[src/rtl/pc_pkg.sv]
// pc_pkg: shared definitions for the fetch-stage program-counter unit.
//   - default parameter values for pc_unit
//   - run-control state enum (IDLE / RUN / HALT)
//   - next-PC source select enum (TRAP / REDIR / HOLD / RAS / SEQ)
package pc_pkg;

  localparam int unsigned PC_W_DEF      = 32;
  localparam int unsigned INC_DEF       = 4;
  localparam logic [31:0] RESET_VEC_DEF = 32'h0000_0000;
  localparam logic [31:0] TRAP_VEC_DEF  = 32'h0000_0080;
  localparam int unsigned RAS_DEPTH_DEF = 4;

  typedef enum logic [1:0] {
    ST_IDLE,
    ST_RUN,
    ST_HALT
  } run_state_e;

  typedef enum logic [2:0] {
    SEL_TRAP,
    SEL_REDIR,
    SEL_HOLD,
    SEL_RAS,
    SEL_SEQ
  } pc_sel_e;

endpackage

[src/rtl/pc_ras.sv]
// pc_ras: circular return-address stack.
//   clk_i    clock
//   rst_i    asynchronous active-low reset (empties the stack)
//   clear_i  synchronous clear, beats push/pop
//   push_i   push data_i
//   pop_i    pop the top entry (ignored when empty)
//   data_i   W-bit link address to push
//   top_o    current top entry (undefined when empty)
//   empty_o  no entries held
//   full_o   DEPTH entries held
// push_i and pop_i together on a non-empty stack replace the top entry.
// Pushing when full overwrites the oldest entry; the count saturates.
module pc_ras #(
  parameter int unsigned W     = 32,
  parameter int unsigned DEPTH = 4
) (
  input  logic         clk_i,
  input  logic         rst_i,
  input  logic         clear_i,
  input  logic         push_i,
  input  logic         pop_i,
  input  logic [W-1:0] data_i,
  output logic [W-1:0] top_o,
  output logic         empty_o,
  output logic         full_o
);

  localparam int unsigned PTR_W = (DEPTH > 1) ? $clog2(DEPTH) : 1;
  localparam int unsigned CNT_W = PTR_W + 1;

  logic [PTR_W-1:0] ptr_q;
  logic [CNT_W-1:0] count_q;
  logic [W-1:0]     mem [DEPTH];

  logic             do_replace;
  logic             do_push;
  logic             do_pop;
  logic [PTR_W-1:0] wr_idx;

  // DEPTH is a power of two, so the pointer wraps for free and a push onto
  // a full stack lands on the oldest slot.
  always_comb begin
    empty_o    = (count_q == '0);
    full_o     = (count_q == CNT_W'(DEPTH));
    do_replace = push_i && pop_i && !empty_o;
    do_push    = push_i && !do_replace;
    do_pop     = pop_i && !push_i && !empty_o;
    wr_idx     = do_replace ? ptr_q : ptr_q + PTR_W'(1);
  end

  // NOTE: sequential state uses non-blocking assignments so every flop
  // samples pre-edge values regardless of block ordering.
  always_ff @(posedge clk_i or negedge rst_i) begin
    if (!rst_i) begin
      ptr_q   <= '0;
      count_q <= '0;
    end else if (clear_i) begin
      ptr_q   <= '0;
      count_q <= '0;
    end else if (do_push) begin
      ptr_q <= ptr_q + PTR_W'(1);
      if (!full_o) count_q <= count_q + CNT_W'(1);
    end else if (do_pop) begin
      ptr_q   <= ptr_q - PTR_W'(1);
      count_q <= count_q - CNT_W'(1);
    end
  end

  // NOTE: the storage array has no reset; count_q alone says which entries
  // are meaningful, so resetting the data would only cost flops.
  always_ff @(posedge clk_i) begin
    if (!clear_i && (do_push || do_replace)) mem[wr_idx] <= data_i;
  end

  assign top_o = mem[ptr_q];

endmodule

[src/rtl/pc_unit.sv]
// pc_unit: fetch-stage program counter with run control and optional RAS.
//   clk_i             clock
//   rst_i             asynchronous active-low reset
//   start_i           run enable; low forces IDLE, RESET_VEC and clears RAS
//   stall_i, hold_i   hold PC and RAS while running
//   halt_i            stop fetching (enter HALT)
//   redirect_valid_i  take redirect_pc_i next cycle
//   redirect_pc_i     branch/jump target
//   trap_valid_i      take TRAP_VEC next cycle (beats redirect)
//   call_i, ret_i     instruction at pc_o is a call / return
//   pc_o              current fetch address
//   pc_valid_o        FSM in RUN
//   halted_o          FSM in HALT
//   ras_empty_o       RAS holds no entries (tied 1 without the RAS)
// Build option: define PC_UNIT_RAS_EN to include the return-address stack.
module pc_unit
  import pc_pkg::*;
#(
  parameter int unsigned PC_W      = PC_W_DEF,
  parameter int unsigned INC       = INC_DEF,
  parameter logic [31:0] RESET_VEC = RESET_VEC_DEF,
  parameter logic [31:0] TRAP_VEC  = TRAP_VEC_DEF,
  parameter int unsigned RAS_DEPTH = RAS_DEPTH_DEF
) (
  input  logic            clk_i,
  input  logic            rst_i,
  input  logic            start_i,
  input  logic            stall_i,
  input  logic            hold_i,
  input  logic            halt_i,
  input  logic            redirect_valid_i,
  input  logic [PC_W-1:0] redirect_pc_i,
  input  logic            trap_valid_i,
  input  logic            call_i,
  input  logic            ret_i,
  output logic [PC_W-1:0] pc_o,
  output logic            pc_valid_o,
  output logic            halted_o,
  output logic            ras_empty_o
);

  localparam logic [PC_W-1:0] INC_PC   = PC_W'(INC);
  localparam logic [PC_W-1:0] RESET_PC = PC_W'(RESET_VEC);
  localparam logic [PC_W-1:0] TRAP_PC  = PC_W'(TRAP_VEC);

  run_state_e      state_q, state_d;
  pc_sel_e         sel;
  logic [PC_W-1:0] pc_q, pc_d, pc_seq;
  logic [PC_W-1:0] ras_top;
  logic            ras_empty;
  logic            ras_act;    // RUN, not redirected/stalled/halting
  logic            ras_clear;

  // NOTE: every always_comb output gets a default first, so no path can
  // leave a value unassigned and infer a latch.
  always_comb begin
    state_d   = state_q;
    sel       = SEL_HOLD;
    ras_act   = 1'b0;
    ras_clear = 1'b0;
    pc_seq    = pc_q + INC_PC;

    unique case (state_q)
      ST_IDLE: state_d = ST_RUN;  // pc_q is already RESET_PC in IDLE
      ST_RUN: begin
        if (trap_valid_i)                 sel = SEL_TRAP;
        else if (redirect_valid_i)        sel = SEL_REDIR;
        else if (stall_i || hold_i)       sel = SEL_HOLD;
        else if (halt_i)                  state_d = ST_HALT;
        else begin
          ras_act = 1'b1;
          // A return with an empty stack (or no stack) falls through to SEQ.
          sel = (ret_i && !ras_empty) ? SEL_RAS : SEL_SEQ;
        end
      end
      ST_HALT: begin
        if (trap_valid_i) begin
          state_d = ST_RUN;
          sel     = SEL_TRAP;
        end else if (redirect_valid_i) begin
          state_d = ST_RUN;
          sel     = SEL_REDIR;
        end
      end
      default: state_d = ST_IDLE;
    endcase

    unique case (sel)
      SEL_TRAP:  pc_d = TRAP_PC;
      SEL_REDIR: pc_d = redirect_pc_i;
      SEL_RAS:   pc_d = ras_top;
      SEL_SEQ:   pc_d = pc_seq;
      default:   pc_d = pc_q;
    endcase

    // Dropping start_i overrides everything, in every state.
    if (!start_i) begin
      state_d   = ST_IDLE;
      pc_d      = RESET_PC;
      ras_act   = 1'b0;
      ras_clear = 1'b1;
    end
  end

  always_ff @(posedge clk_i or negedge rst_i) begin
    if (!rst_i) begin
      state_q <= ST_IDLE;
      pc_q    <= RESET_PC;
    end else begin
      state_q <= state_d;
      pc_q    <= pc_d;
    end
  end

`ifdef PC_UNIT_RAS_EN
  logic ras_full_unused;

  // call+ret on an empty stack degrades to a plain push because pop is
  // masked by ras_empty; the PC then takes the sequential path above.
  pc_ras #(
    .W     (PC_W),
    .DEPTH (RAS_DEPTH)
  ) u_ras (
    .clk_i   (clk_i),
    .rst_i   (rst_i),
    .clear_i (ras_clear),
    .push_i  (ras_act && call_i),
    .pop_i   (ras_act && ret_i && !ras_empty),
    .data_i  (pc_seq),
    .top_o   (ras_top),
    .empty_o (ras_empty),
    .full_o  (ras_full_unused)
  );
`else
  localparam int unsigned unused_ras_depth = RAS_DEPTH;
  logic unused_ras_sigs;

  assign ras_top         = '0;
  assign ras_empty       = 1'b1;
  assign unused_ras_sigs = ^{call_i, ret_i, ras_act, ras_clear};
`endif

  assign pc_o        = pc_q;
  assign pc_valid_o  = (state_q == ST_RUN);
  assign halted_o    = (state_q == ST_HALT);
  assign ras_empty_o = ras_empty;

endmodule

[config.mk]
export PLATFORM = asap7
export DESIGN_NAME = pc_unit
export DESIGN_NICKNAME = d
export VERILOG_FILES = /design/src/rtl/pc_pkg.sv /design/src/rtl/pc_ras.sv /design/src/rtl/pc_unit.sv
export SDC_FILE = /design/constraint.sdc
export NUM_CORES = 1
export LEC_CHECK = 0
export BUFFER_PORTS_ARGS = -buffer_cell BUFx4_ASAP7_75t_R
export CAP_MARGIN = 15
export CORE_MARGIN = 1
export CORE_UTILIZATION = 48
export CORNER = BC
export DETAILED_ROUTE_END_ITERATION = 16
export PLACE_DENSITY = 0.89
export SLEW_MARGIN = 40
export SYNTH_ARGS = -nofsm -noshare
export SYNTH_HDL_FRONTEND = slang
export SYNTH_SLANG_ARGS = --single-unit
[constraint.sdc]
# times in ps, capacitances in fF
create_clock -name clk_i -period 200 [get_ports clk_i]
set_input_delay 10 -clock clk_i [delete_from_list [all_inputs] [get_ports clk_i]]
set_output_delay 10 -clock clk_i [all_outputs]
set_load 2 [all_outputs]
==> results.py, run 1 <==
metrics = {
    "synth": {
        "synthesis.area_per_instance_um2": 0.135,
        "synthTopCellsByCount": "40 x INVx1, 34 x DFFASRHQNx1, 19 x AO22x1",
        "netlist.top_cell.by_area": "DFFASRHQNx1",
        "synth.lib_cells_used.distinct": 34,
        "synth_ff_type": "DFFASRHQNx1",
        "mappedNetlistArea_um2": 33.7,
        "syn-instance-count": 250,
        "postSynth.asyncResetShare_pct": 100,
        "synth-warning-count": 1,
        "ys_seq_area_share_pct": 38.2,
        "synth_seq_cells": 34,
        "yosysTopAreaCellShare_pct": 38.2,
        "most_frequent_cell_after_synthesis": "INVx1",
        "synth_top_cells_by_area": "DFFASRHQNx1 38%, AO22x1 7.4%, AO32x1 5.9%",
    },
    "global_route": {
        "first_global_vias": 3290,
        "globalRouteTotalUtil_pct": 10.5,
        "grt_overflow": 0,
        "pin_count_of_the_biggest_net_entering_global_routing": 35,
        "grt_pass1_wl_mm": 1.48,
    },
    "sta": {
        "timing.clock.skew_ps": 3.42,
        "whs_ps": 0.997,
        "final-hold-violation-count": 0,
        "final.setup.worst_slack_ps": -6.72,
        "slew_violations": 0,
        "final_min_period_over_clock_period_pct": 103,
        "grt_setup_unrepaired": "true",
        "fin_crit_ps": 207,
        "totalNegativeSetupSlack_ps": -44.1,
        "fmaxAchievable_mhz": 4840,
        "timing.max_slew.rel_slack_pct": 65.1,
        "tightestPinTransition_ps": 112,
        "final-setup-viol-count": 12,
    },
    "routing": {
        "drt_wl_total_um": 923,
        "post_drt_wl_per_cell_um": 1.88,
        "vias": 3352,
        "drtPass1Iterations": 3,
        "detail-route-antenna-nets": 0,
        "m2_length_um": 281,
        "initialDrtViolationCount": 92,
        "m4WireLength_um": 109,
        "post-route-drc-count": 0,
        "routed_via_density": 6.81,
        "wl_m3_um": 494,
    },
    "power_and_ir_drop": {
        "power_frac_clock_pct": 31.2,
        "fin_total_pwr_w": 0.000447,
        "power.internal_w": 0.000287,
        "max_rail_drop_vdd_uv": 3180,
        "leakage_power_summed_over_all_cells_nw": 30.1,
        "sw_frac_of_total_pct": 35.7,
        "proportion_of_power_drawn_by_flip_flops_and_latches_pct": 37.1,
        "combinational_cell_fraction_of_total_power_pct": 31.7,
        "switching_power_w": 0.000160,
        "power_per_cell_area_nw_per_um2": 8780,
    },
    "setup_path": {
        "reg2reg_depth": 5,
        "timing.critical_path.cells": "OR5x1 -> OR3x2 -> OR3x1 -> XNOR2x1 -> AO222x2",
        "timing.critical_path.slowest_stage_cell": "DFFASRHQNx1",
        "critPathCaptureType": "flop",
        "crit_path_max_fanout": 10,
        "setup.worst_path.start_class": "flop",
        "cp.arrival_ps": 241,
        "worstPathRequired_ps": 235,
        "worst_path_largest_cell_delay_ps": 46,
        "timing.setup.critical_path_class": "flop to flop",
    },
    "cts": {
        "tritoncts_buffers": 5,
        "clk-insertion-delay-late_ps": 39,
        "buffers_from_clock_root_to_sink_at_most": 2,
        "cts_tree": "built",
        "num_clock_sinks": 34,
        "cts-root-buf": "BUFx2",
        "cts-htree-levels": 2,
        "cts.clk_slew.worst_paths_ps": 25,
    },
    "finish": {
        "fin_cells": 492,
        "layout-drive-gt1-share_pct": 44.9,
        "final-seq-area_um2": 12.9,
        "area_growth_pct": 51.0,
        "n_antenna_cell": 0,
        "area_occupied_by_multi_input_gates_um2": 18.1,
        "fillers": 345,
        "fin_nets": 473,
    },
    "flow_run": {
        "cap_violations": 0,
    },
    "place": {
        "port-buffer-count": 73,
        "hpwlAfterDp_um": 693,
        "placed_cells": 438,
        "gp_congestion": 0.608,
    },
    "floorplan": {
        "io_pins": 77,
        "placement_rows": 30,
        "design.die.area_um2": 108,
        "die_height_um": 10.4,
        "die_width_um": 10.4,
        "placeableCoreArea_um2": 67.4,
        "initial_utilization_pct": 50.0,
    },
    "status": {
        "failed_checks": "negative setup slack",
        "outcome": "finished, violations left",
    },
    "hold_path": {
        "min_path_type": "primary input to flop",
        "min_delay_path_depth": 2,
    },
}
## logic make-up after synthesis
family	share of synthesized area (%)
DFF	38.2
other	0.130
xor gates and xnor gates	2.47
AOI/OAI and AO/OA	28.9
and+or+nand+nor	21.5
buffers and inverters	8.69
## power by group through the flow
stage	Clock (W)	Sequential (W)	Combinational [W]
3_3_place_gp	0	0.000171	0.000121
3_5_place_dp	0	0.000171	0.000122
4_1_cts	0.000138	0.000166	0.000136
6_report	0.000140	0.000166	0.000141
2_1_floorplan	0	0.000172	0.0000590
5_1_grt	0.000146	0.000166	0.000147
## layout make-up
cell class,instances,share of cell area (%)
multi-input combinational,160,35.5
timing repair buffer,155,28.1
sequential,34,25.3
inverter,40,3.47
tap,60,3.44
tie,35,3.01
clock buffer,7,1.00
clock inverter,1,0.143
## registers in the layout, indices dropped and copies added, names as in the netlist
| name | count |
|---|---|
| state_q | 2 |
| pc_o | 32 |
## critical path, delay by kind of cell, from the launching register on
kind,cells,cell delay (ps)
XOR/XNOR,1,17
AND/OR/NAND/NOR,3,109
flip-flops,1,46
AO/OA/AOI/OAI,1,29
## per-stage QoR
stage               util, %  area [µm²]  setup WS [ps]
CTS                    74.0        49.9          -5.93
floorplan                 -        35.4          -18.0
global placement       69.4        46.7         -0.906
finish                 75.5        50.9          -6.72
global route           75.5        50.9          -9.71
detailed placement     69.4        46.7          -3.68
## repair_timing
item	in CTS	in global routing
resized for setup	0	2
setup buffers	5	2
hold buffers	29	10
pin swaps	4	3
endpoints found under the setup margin	15	19
endpoints found under the hold margin	56	10
## routing by layer
| layer | part of all wire [%] | GRT usage [%] | vias to the layer above |
|---|---|---|---|
| M1 | - | - | 1246 |
| M2 | 30 | 21.2 | 1768 |
| M3 | 54 | 23.6 | 289 |
| M4 | 12 | 2.60 | 49 |
| M5 | 4.1 | 3.29 | 0 |
| M6 | 0 | 0 | 0 |
| M7 | 0 | 0 | - |
## placed cells by master (no fill, tap or decap), types with 9 or more instances in the layout
cell type,n
DFFASRHQNx1,34
AO22x1,19
OR2x2,9
AO21x1,16
OAI21x1,9
BUFx4,73
INVx1,39
AO32x1,17
TIEHIx1,35
NAND2x1,10
OR3x1,17
OR4x1,14
BUFx2,46
BUFx3,39
## worst paths after layout
check	to	slack, ps	startpoint
worst max-delay path	pc_o[24]	-7	pc_o[5]
worst min-delay path	pc_o[23]	1	start_i
worst max register to register	pc_o[24]	-7	pc_o[5]
worst min register to register	pc_o[1]	48	pc_o[1]
max in group asynchronous	pc_o[24]	162	rst_i
min in group asynchronous	pc_o[11]	16	rst_i
No activity file was read; power rests on OpenSTA's default activity.
==> inputs of run 2 (changes only) <==
--- a/config.mk
+++ b/config.mk
@@ -8,10 +8,10 @@
 export BUFFER_PORTS_ARGS = -buffer_cell BUFx4_ASAP7_75t_R
 export CAP_MARGIN = 15
 export CORE_MARGIN = 1
-export CORE_UTILIZATION = 48
+export CORE_UTILIZATION = 40
 export CORNER = BC
 export DETAILED_ROUTE_END_ITERATION = 16
-export PLACE_DENSITY = 0.89
+export PLACE_DENSITY = 0.78
 export SLEW_MARGIN = 40
 export SYNTH_ARGS = -nofsm -noshare
 export SYNTH_HDL_FRONTEND = slang
==> run 2 against run 1 <==
The run still ends with negative setup slack unresolved. Combinational power is essentially flat. Clock power grew 31%. Core utilization shrank 12 points. Fmax shrank 1.5%. Worst hold slack gained 0.25 ps. Flip-flop and latch count is the same. Total power grew 10%.
==> results.py, run 2 (synthesis results as in run 1) <==
metrics = {
    "setup_path": {
        "critical-path-top-delay-family": "simple AND/OR/NAND/NOR gates",
        "worst_path_largest_cell_delay_ps": 47,
        "timing.setup.critical_path_class": "flop to flop",
        "critPathCaptureType": "flop",
        "worstPathRequired_ps": 236,
        "cp.arrival_ps": 246,
        "setup.worst_path.start_class": "flop",
        "cp.buffers_inverters": 1,
        "crit_path_max_fanout": 5,
        "timing.critical_path.slowest_stage_cell": "OR5x1",
        "timing.critical_path.cells": "OR5x1 -> BUFx3 -> OR3x1 -> OR4x1 -> OA211x2 -> AO21x1",
    },
    "floorplan": {
        "placeableCoreArea_um2": 81.3,
        "die_height_um": 11.2,
        "die_width_um": 11.2,
        "initial_utilization_pct": 41.5,
        "design.die.area_um2": 125,
        "io_pins": 77,
        "placement_rows": 33,
    },
    "routing": {
        "vias": 3263,
        "post_drt_wl_per_cell_um": 1.81,
        "routed_via_density": 6.47,
        "post-route-drc-count": 0,
        "drtPass1Iterations": 4,
        "drt_wl_total_um": 910,
        "detail-route-antenna-nets": 0,
        "initialDrtViolationCount": 46,
    },
    "cts": {
        "cts-root-buf": "BUFx2",
        "tritoncts_buffers": 5,
        "buffers_from_clock_root_to_sink_at_most": 2,
        "cts-htree-levels": 2,
        "cts.clk_slew.worst_paths_ps": 22,
        "num_clock_sinks": 34,
        "clk-insertion-delay-late_ps": 39,
        "cts_tree": "built",
    },
    "sta": {
        "fin_crit_ps": 210,
        "final-setup-viol-count": 14,
        "grt_setup_unrepaired": "true",
        "fmaxAchievable_mhz": 4760,
        "final.setup.worst_slack_ps": -9.96,
        "timing.clock.skew_ps": 4.13,
        "final_min_period_over_clock_period_pct": 105,
        "whs_ps": 1.25,
        "final-hold-violation-count": 0,
        "tightestPinTransition_ps": 114,
        "slew_violations": 0,
        "timing.max_slew.rel_slack_pct": 64.5,
    },
    "finish": {
        "fillers": 447,
        "layout-drive-gt1-share_pct": 46.1,
        "final-seq-area_um2": 12.9,
        "largest_register_ffs": 32,
        "area_growth_pct": 54.1,
        "fin_nets": 479,
        "layout.cells.most_common_list": "73 x BUFx4, 44 x BUFx2, 44 x BUFx3, 39 x INVx1, 35 x TIEHIx1",
        "final_common_cell": "BUFx4",
        "n_antenna_cell": 0,
        "area_occupied_by_multi_input_gates_um2": 18.2,
    },
    "global_route": {
        "globalRouteTotalUtil_pct": 9.05,
        "pin_count_of_the_biggest_net_entering_global_routing": 35,
        "grt_pass1_wl_mm": 1.47,
        "grt_overflow": 0,
        "first_global_vias": 3224,
    },
    "status": {
        "outcome": "finished, violations left",
        "failed_checks": "negative setup slack",
    },
    "power_and_ir_drop": {
        "power_per_cell_area_nw_per_um2": 9460,
        "leakage_power_summed_over_all_cells_nw": 31.3,
        "max_rail_drop_vdd_uv": 2450,
        "fin_total_pwr_w": 0.000492,
    },
    "flow_run": {
        "cap_violations": 0,
    },
    "place": {
        "gp_congestion": 0.576,
        "hpwlAfterDp_um": 658,
        "port-buffer-count": 73,
    },
    "hold_path": {
        "min_path_type": "primary input to flop",
    },
}
-- run 2: changes by cell type in the layout (fill, tap and decap cells not counted) --
cell and change:
OR3x2 +1, NOR2x2 +1, INVx3 -1, BUFx12 +1, BUFx8 +1, AND2x2 +1
BUFx6f +1, BUFx3 +5, NOR2x1 -1, OR4x1 -1, BUFx2 -2, OR4x2 +1
AND2x4 -1
-- run 2: per-stage QoR --
step                      setup TNS, ps  instance area [µm²]  util, %  cells  setup slack [ps]
final                             -54.2                 51.9     63.9    504             -9.96
after global routing              -90.1                 51.9     63.9    504             -11.0
after detailed placement          -36.2                 47.2     58.1    447             -6.03
after CTS                         -13.3                 51.0     62.7    493             -5.21
after global placement            -17.1                 47.2     58.1    447             -3.72
after floorplan                    -137                 35.4        -    284             -18.0
-- run 2: per-layer routing --
metal	track usage [%]	part of all wire, %	wire length [µm]
M2	19.2	35	320
M3	19.0	49	450
M4	3.25	11	100
M5	2.56	4.2	38
M6	0	0	0
M7	0	0	0
-- run 2: cell type report --
type,count,area share [%]
clock buffer,8,1.63
inverter,40,3.40
multi-input combinational,161,35.0
sequential,34,24.8
tap,66,3.70
tie,35,2.95
timing repair buffer,160,28.5
-- run 2: worst reg2reg max path, delay by kind of cell (launching register included) --
family | cells | stage delay (ps)
AND/OR/NAND/NOR | 3 | 99
AO/OA/AOI/OAI | 2 | 43
flip-flops | 1 | 45
buffers and inverters | 1 | 22
-- run 2: path summary, 6_finish.rpt --
kind / start / end / slack [ps] / cells past startpoint
min reg2reg: pc_o[0] / pc_o[0] / 47 / 2
min in group asynchronous: rst_i / pc_o[14] / 15 / 3
max: pc_o[6] / pc_o[29] / -10 / 6
max reg2reg: pc_o[6] / pc_o[29] / -10 / 6
min: redirect_pc_i[6] / pc_o[6] / 1 / 3
max in group asynchronous: rst_i / pc_o[28] / 158 / 3
-- run 2: report_power, final --
| part | internal [W] | leakage, nW | switching [W] |
|---|---|---|---|
| logic | 0.0000802 | 27.2 | 0.0000626 |
| clock network | 0.0000960 | 0.641 | 0.0000872 |
| registers | 0.000159 | 3.47 | 0.00000649 |
-- run 2: repair_timing --
item                                    4_1_cts  5_1_grt
endpoints found under the setup margin       15       22
pin swaps                                    12        4
setup buffers                                 8        2
hold endpoints to repair                     58        9
gates resized for setup                       1        2
hold buffers                                 29        9
gates cloned                                  1        0
==> inputs of run 3 (changes only) <==
--- a/config.mk
+++ b/config.mk
@@ -11,6 +11,7 @@
 export CORE_UTILIZATION = 40
 export CORNER = BC
 export DETAILED_ROUTE_END_ITERATION = 16
+export MAX_ROUTING_LAYER = M5
 export PLACE_DENSITY = 0.78
 export SLEW_MARGIN = 40
 export SYNTH_ARGS = -nofsm -noshare
==> run 3 against run 2 <==
Flip-flop and latch count stayed put. Non-clock buffer count is 2 lower. Critical path depth is 1 lower. Clock-buffer cell count stayed put. Largest power group unchanged. Register-to-register slack better by 3 ps. The run still ends with negative setup slack unresolved. Via count is 1.4% higher. Cell area is 0.28% lower. Routed wire length is 1.9% higher. Worst hold slack better by 0.16 ps. Clock skew is 0.31 ps lower. Critical path type unchanged. Cell count is 0.40% lower.
==> results.py, run 3 (synthesis results as in run 1) <==
metrics = {
    "status": {
        "outcome": "finished, violations left",
        "failed_checks": "negative setup slack",
    },
    "setup_path": {
        "critPathCaptureType": "flop",
        "setup.worst_path.start_class": "flop",
        "crit_path_max_fanout": 3,
        "timing.setup.critical_path_class": "flop to flop",
        "worst_path_largest_cell_delay_ps": 51,
        "cp.arrival_ps": 241,
        "worstPathRequired_ps": 234,
        "timing.critical_path.cells": "OR4x1 -> OR5x1 -> OR4x1 -> OA211x2 -> AO21x1",
        "critical_path.most_common_cell": "OR4x1",
        "timing.critical_path.slowest_stage_cell": "DFFASRHQNx1",
    },
    "sta": {
        "fmaxAchievable_mhz": 4830,
        "final_min_period_over_clock_period_pct": 104,
        "fin_crit_ps": 207,
        "slew_violations": 0,
        "grt_setup_unrepaired": "true",
        "timing.clock.skew_ps": 3.82,
        "final.setup.worst_slack_ps": -7.15,
        "tightestPinTransition_ps": 122,
        "timing.max_slew.rel_slack_pct": 62.0,
        "final-hold-violation-count": 0,
        "final-setup-viol-count": 14,
    },
    "finish": {
        "n_antenna_cell": 0,
        "fillers": 449,
        "final_common_cell": "BUFx4",
        "layout-drive-gt1-share_pct": 45.6,
        "layout.cells.most_common_list": "73 x BUFx4, 45 x BUFx2, 40 x BUFx3, 39 x INVx1, 35 x TIEHIx1",
        "area_growth_pct": 53.7,
        "largest_register_ffs": 32,
        "finalInstanceArea_um2": 51.8,
        "fin_nets": 477,
    },
    "global_route": {
        "globalRouteTotalUtil_pct": 12.0,
        "grt_overflow": 0,
        "first_global_vias": 3214,
        "pin_count_of_the_biggest_net_entering_global_routing": 35,
        "grt_pass1_wl_mm": 1.49,
    },
    "hold_path": {
        "min_path_type": "primary input to flop",
    },
    "cts": {
        "num_clock_sinks": 34,
        "cts-root-buf": "BUFx2",
        "tritoncts_buffers": 5,
        "cts_tree": "built",
        "cts.clk_slew.worst_paths_ps": 25,
        "cts-htree-levels": 2,
        "clk-insertion-delay-late_ps": 39,
        "buffers_from_clock_root_to_sink_at_most": 2,
    },
    "floorplan": {
        "placeableCoreArea_um2": 81.3,
        "design.die.area_um2": 125,
        "io_pins": 77,
        "die_width_um": 11.2,
        "placement_rows": 33,
        "die_height_um": 11.2,
        "initial_utilization_pct": 41.5,
    },
    "routing": {
        "detail-route-antenna-nets": 0,
        "routed_via_density": 6.59,
        "drtPass1Iterations": 3,
        "initialDrtViolationCount": 61,
        "vias": 3309,
        "post_drt_wl_per_cell_um": 1.85,
        "post-route-drc-count": 0,
        "drt_wl_total_um": 927,
    },
    "power_and_ir_drop": {
        "power.internal_w": 0.000335,
        "combinational_cell_fraction_of_total_power_pct": 28.8,
        "sw_frac_of_total_pct": 32.1,
        "leakage_power_summed_over_all_cells_nw": 31.2,
        "switching_power_w": 0.000158,
        "proportion_of_power_drawn_by_flip_flops_and_latches_pct": 33.7,
        "power_frac_clock_pct": 37.4,
        "max_rail_drop_vdd_uv": 2730,
        "power_per_cell_area_nw_per_um2": 9520,
    },
    "place": {
        "gp_congestion": 0.604,
        "post_dp_cell_area_um2": 47.2,
        "port-buffer-count": 73,
        "dpl_worst_slack_ps": -5.69,
        "hpwlAfterDp_um": 667,
    },
    "flow_run": {
        "cap_violations": 0,
    },
}
==> run 3: cell types whose count changed in the layout (fill, tap and decap cells not counted) <==
| cell | before | now |
|---|---|---|
| BUFx3 | 44 | 40 |
| OR4x2 | 1 | 0 |
| OR4x1 | 13 | 14 |
| BUFx6f | 5 | 6 |
| BUFx2 | 44 | 45 |
==> run 3: layout make-up <==
class                   count  area [µm²]  area share (%)
well taps                  66        1.92            3.72
clock buffers               8       0.846            1.63
flip-flops and latches     34        12.9            24.9
repair buffers            158        14.7            28.3
tie cells                  35        1.53            2.96
inverters                  40        1.76            3.41
multi-input cells         161        18.2            35.1
==> run 3: path summary, 6_finish.rpt <==
path                                from        to  slack (ps)  cells past startpoint
worst min-delay path             start_i  pc_o[23]           1                      2
min in group asynchronous          rst_i  pc_o[16]          13                      3
worst max register to register  pc_o[17]  pc_o[29]          -7                      5
max in group asynchronous          rst_i  pc_o[29]         155                      3
worst max-delay path            pc_o[17]  pc_o[29]          -7                      5
worst min register to register   pc_o[0]   pc_o[0]          47                      2
==> run 3: worst max-delay path: cells and delay by family (launching register included) <==
family / cells / cell delay (ps)
simple gates: 3 / 107
flops: 1 / 51
compound gates: 2 / 43
==> run 3: power by group through the flow <==
stage          registers [W]  logic (W)  clock network, W
2_1_floorplan       0.000172  0.0000590                 0
3_3_place_gp        0.000171   0.000122                 0
3_5_place_dp        0.000171   0.000123                 0
4_1_cts             0.000166   0.000138          0.000185
5_1_grt             0.000167   0.000148          0.000193
6_report            0.000166   0.000142          0.000185
==> run 3: repair_timing <==
action | 4_1_cts | 5_1_grt
hold buffers | 31 | 8
gates cloned | 1 | 0
resized for setup | 0 | 4
pin swaps | 8 | 5
setup endpoints to repair | 16 | 19
hold endpoints to repair | 59 | 8
setup buffers | 5 | 2
==> run 3: per-layer routing <==
metal,wire length (µm),share of wire (%),track usage [%]
M6,0,0,-
M4,98,11,2.89
M7,0,0,-
M2,323,35,19.9
M5,37,4.0,2.39
M3,467,50,19.5
==> run 3: per-stage QoR <==
stage	cells	total power (W)	TNS [ps]	utilization (%)	hold slack, ps
floorplan	284	0.000231	-137	-	-6.90
global placement	447	0.000293	-17.4	58.1	23.6
detailed placement	447	0.000294	-35.8	58.1	23.5
CTS	492	0.000489	-14.2	62.5	0.109
global route	502	0.000509	-123	63.7	0.149
finish	502	0.000493	-44.8	63.7	1.41
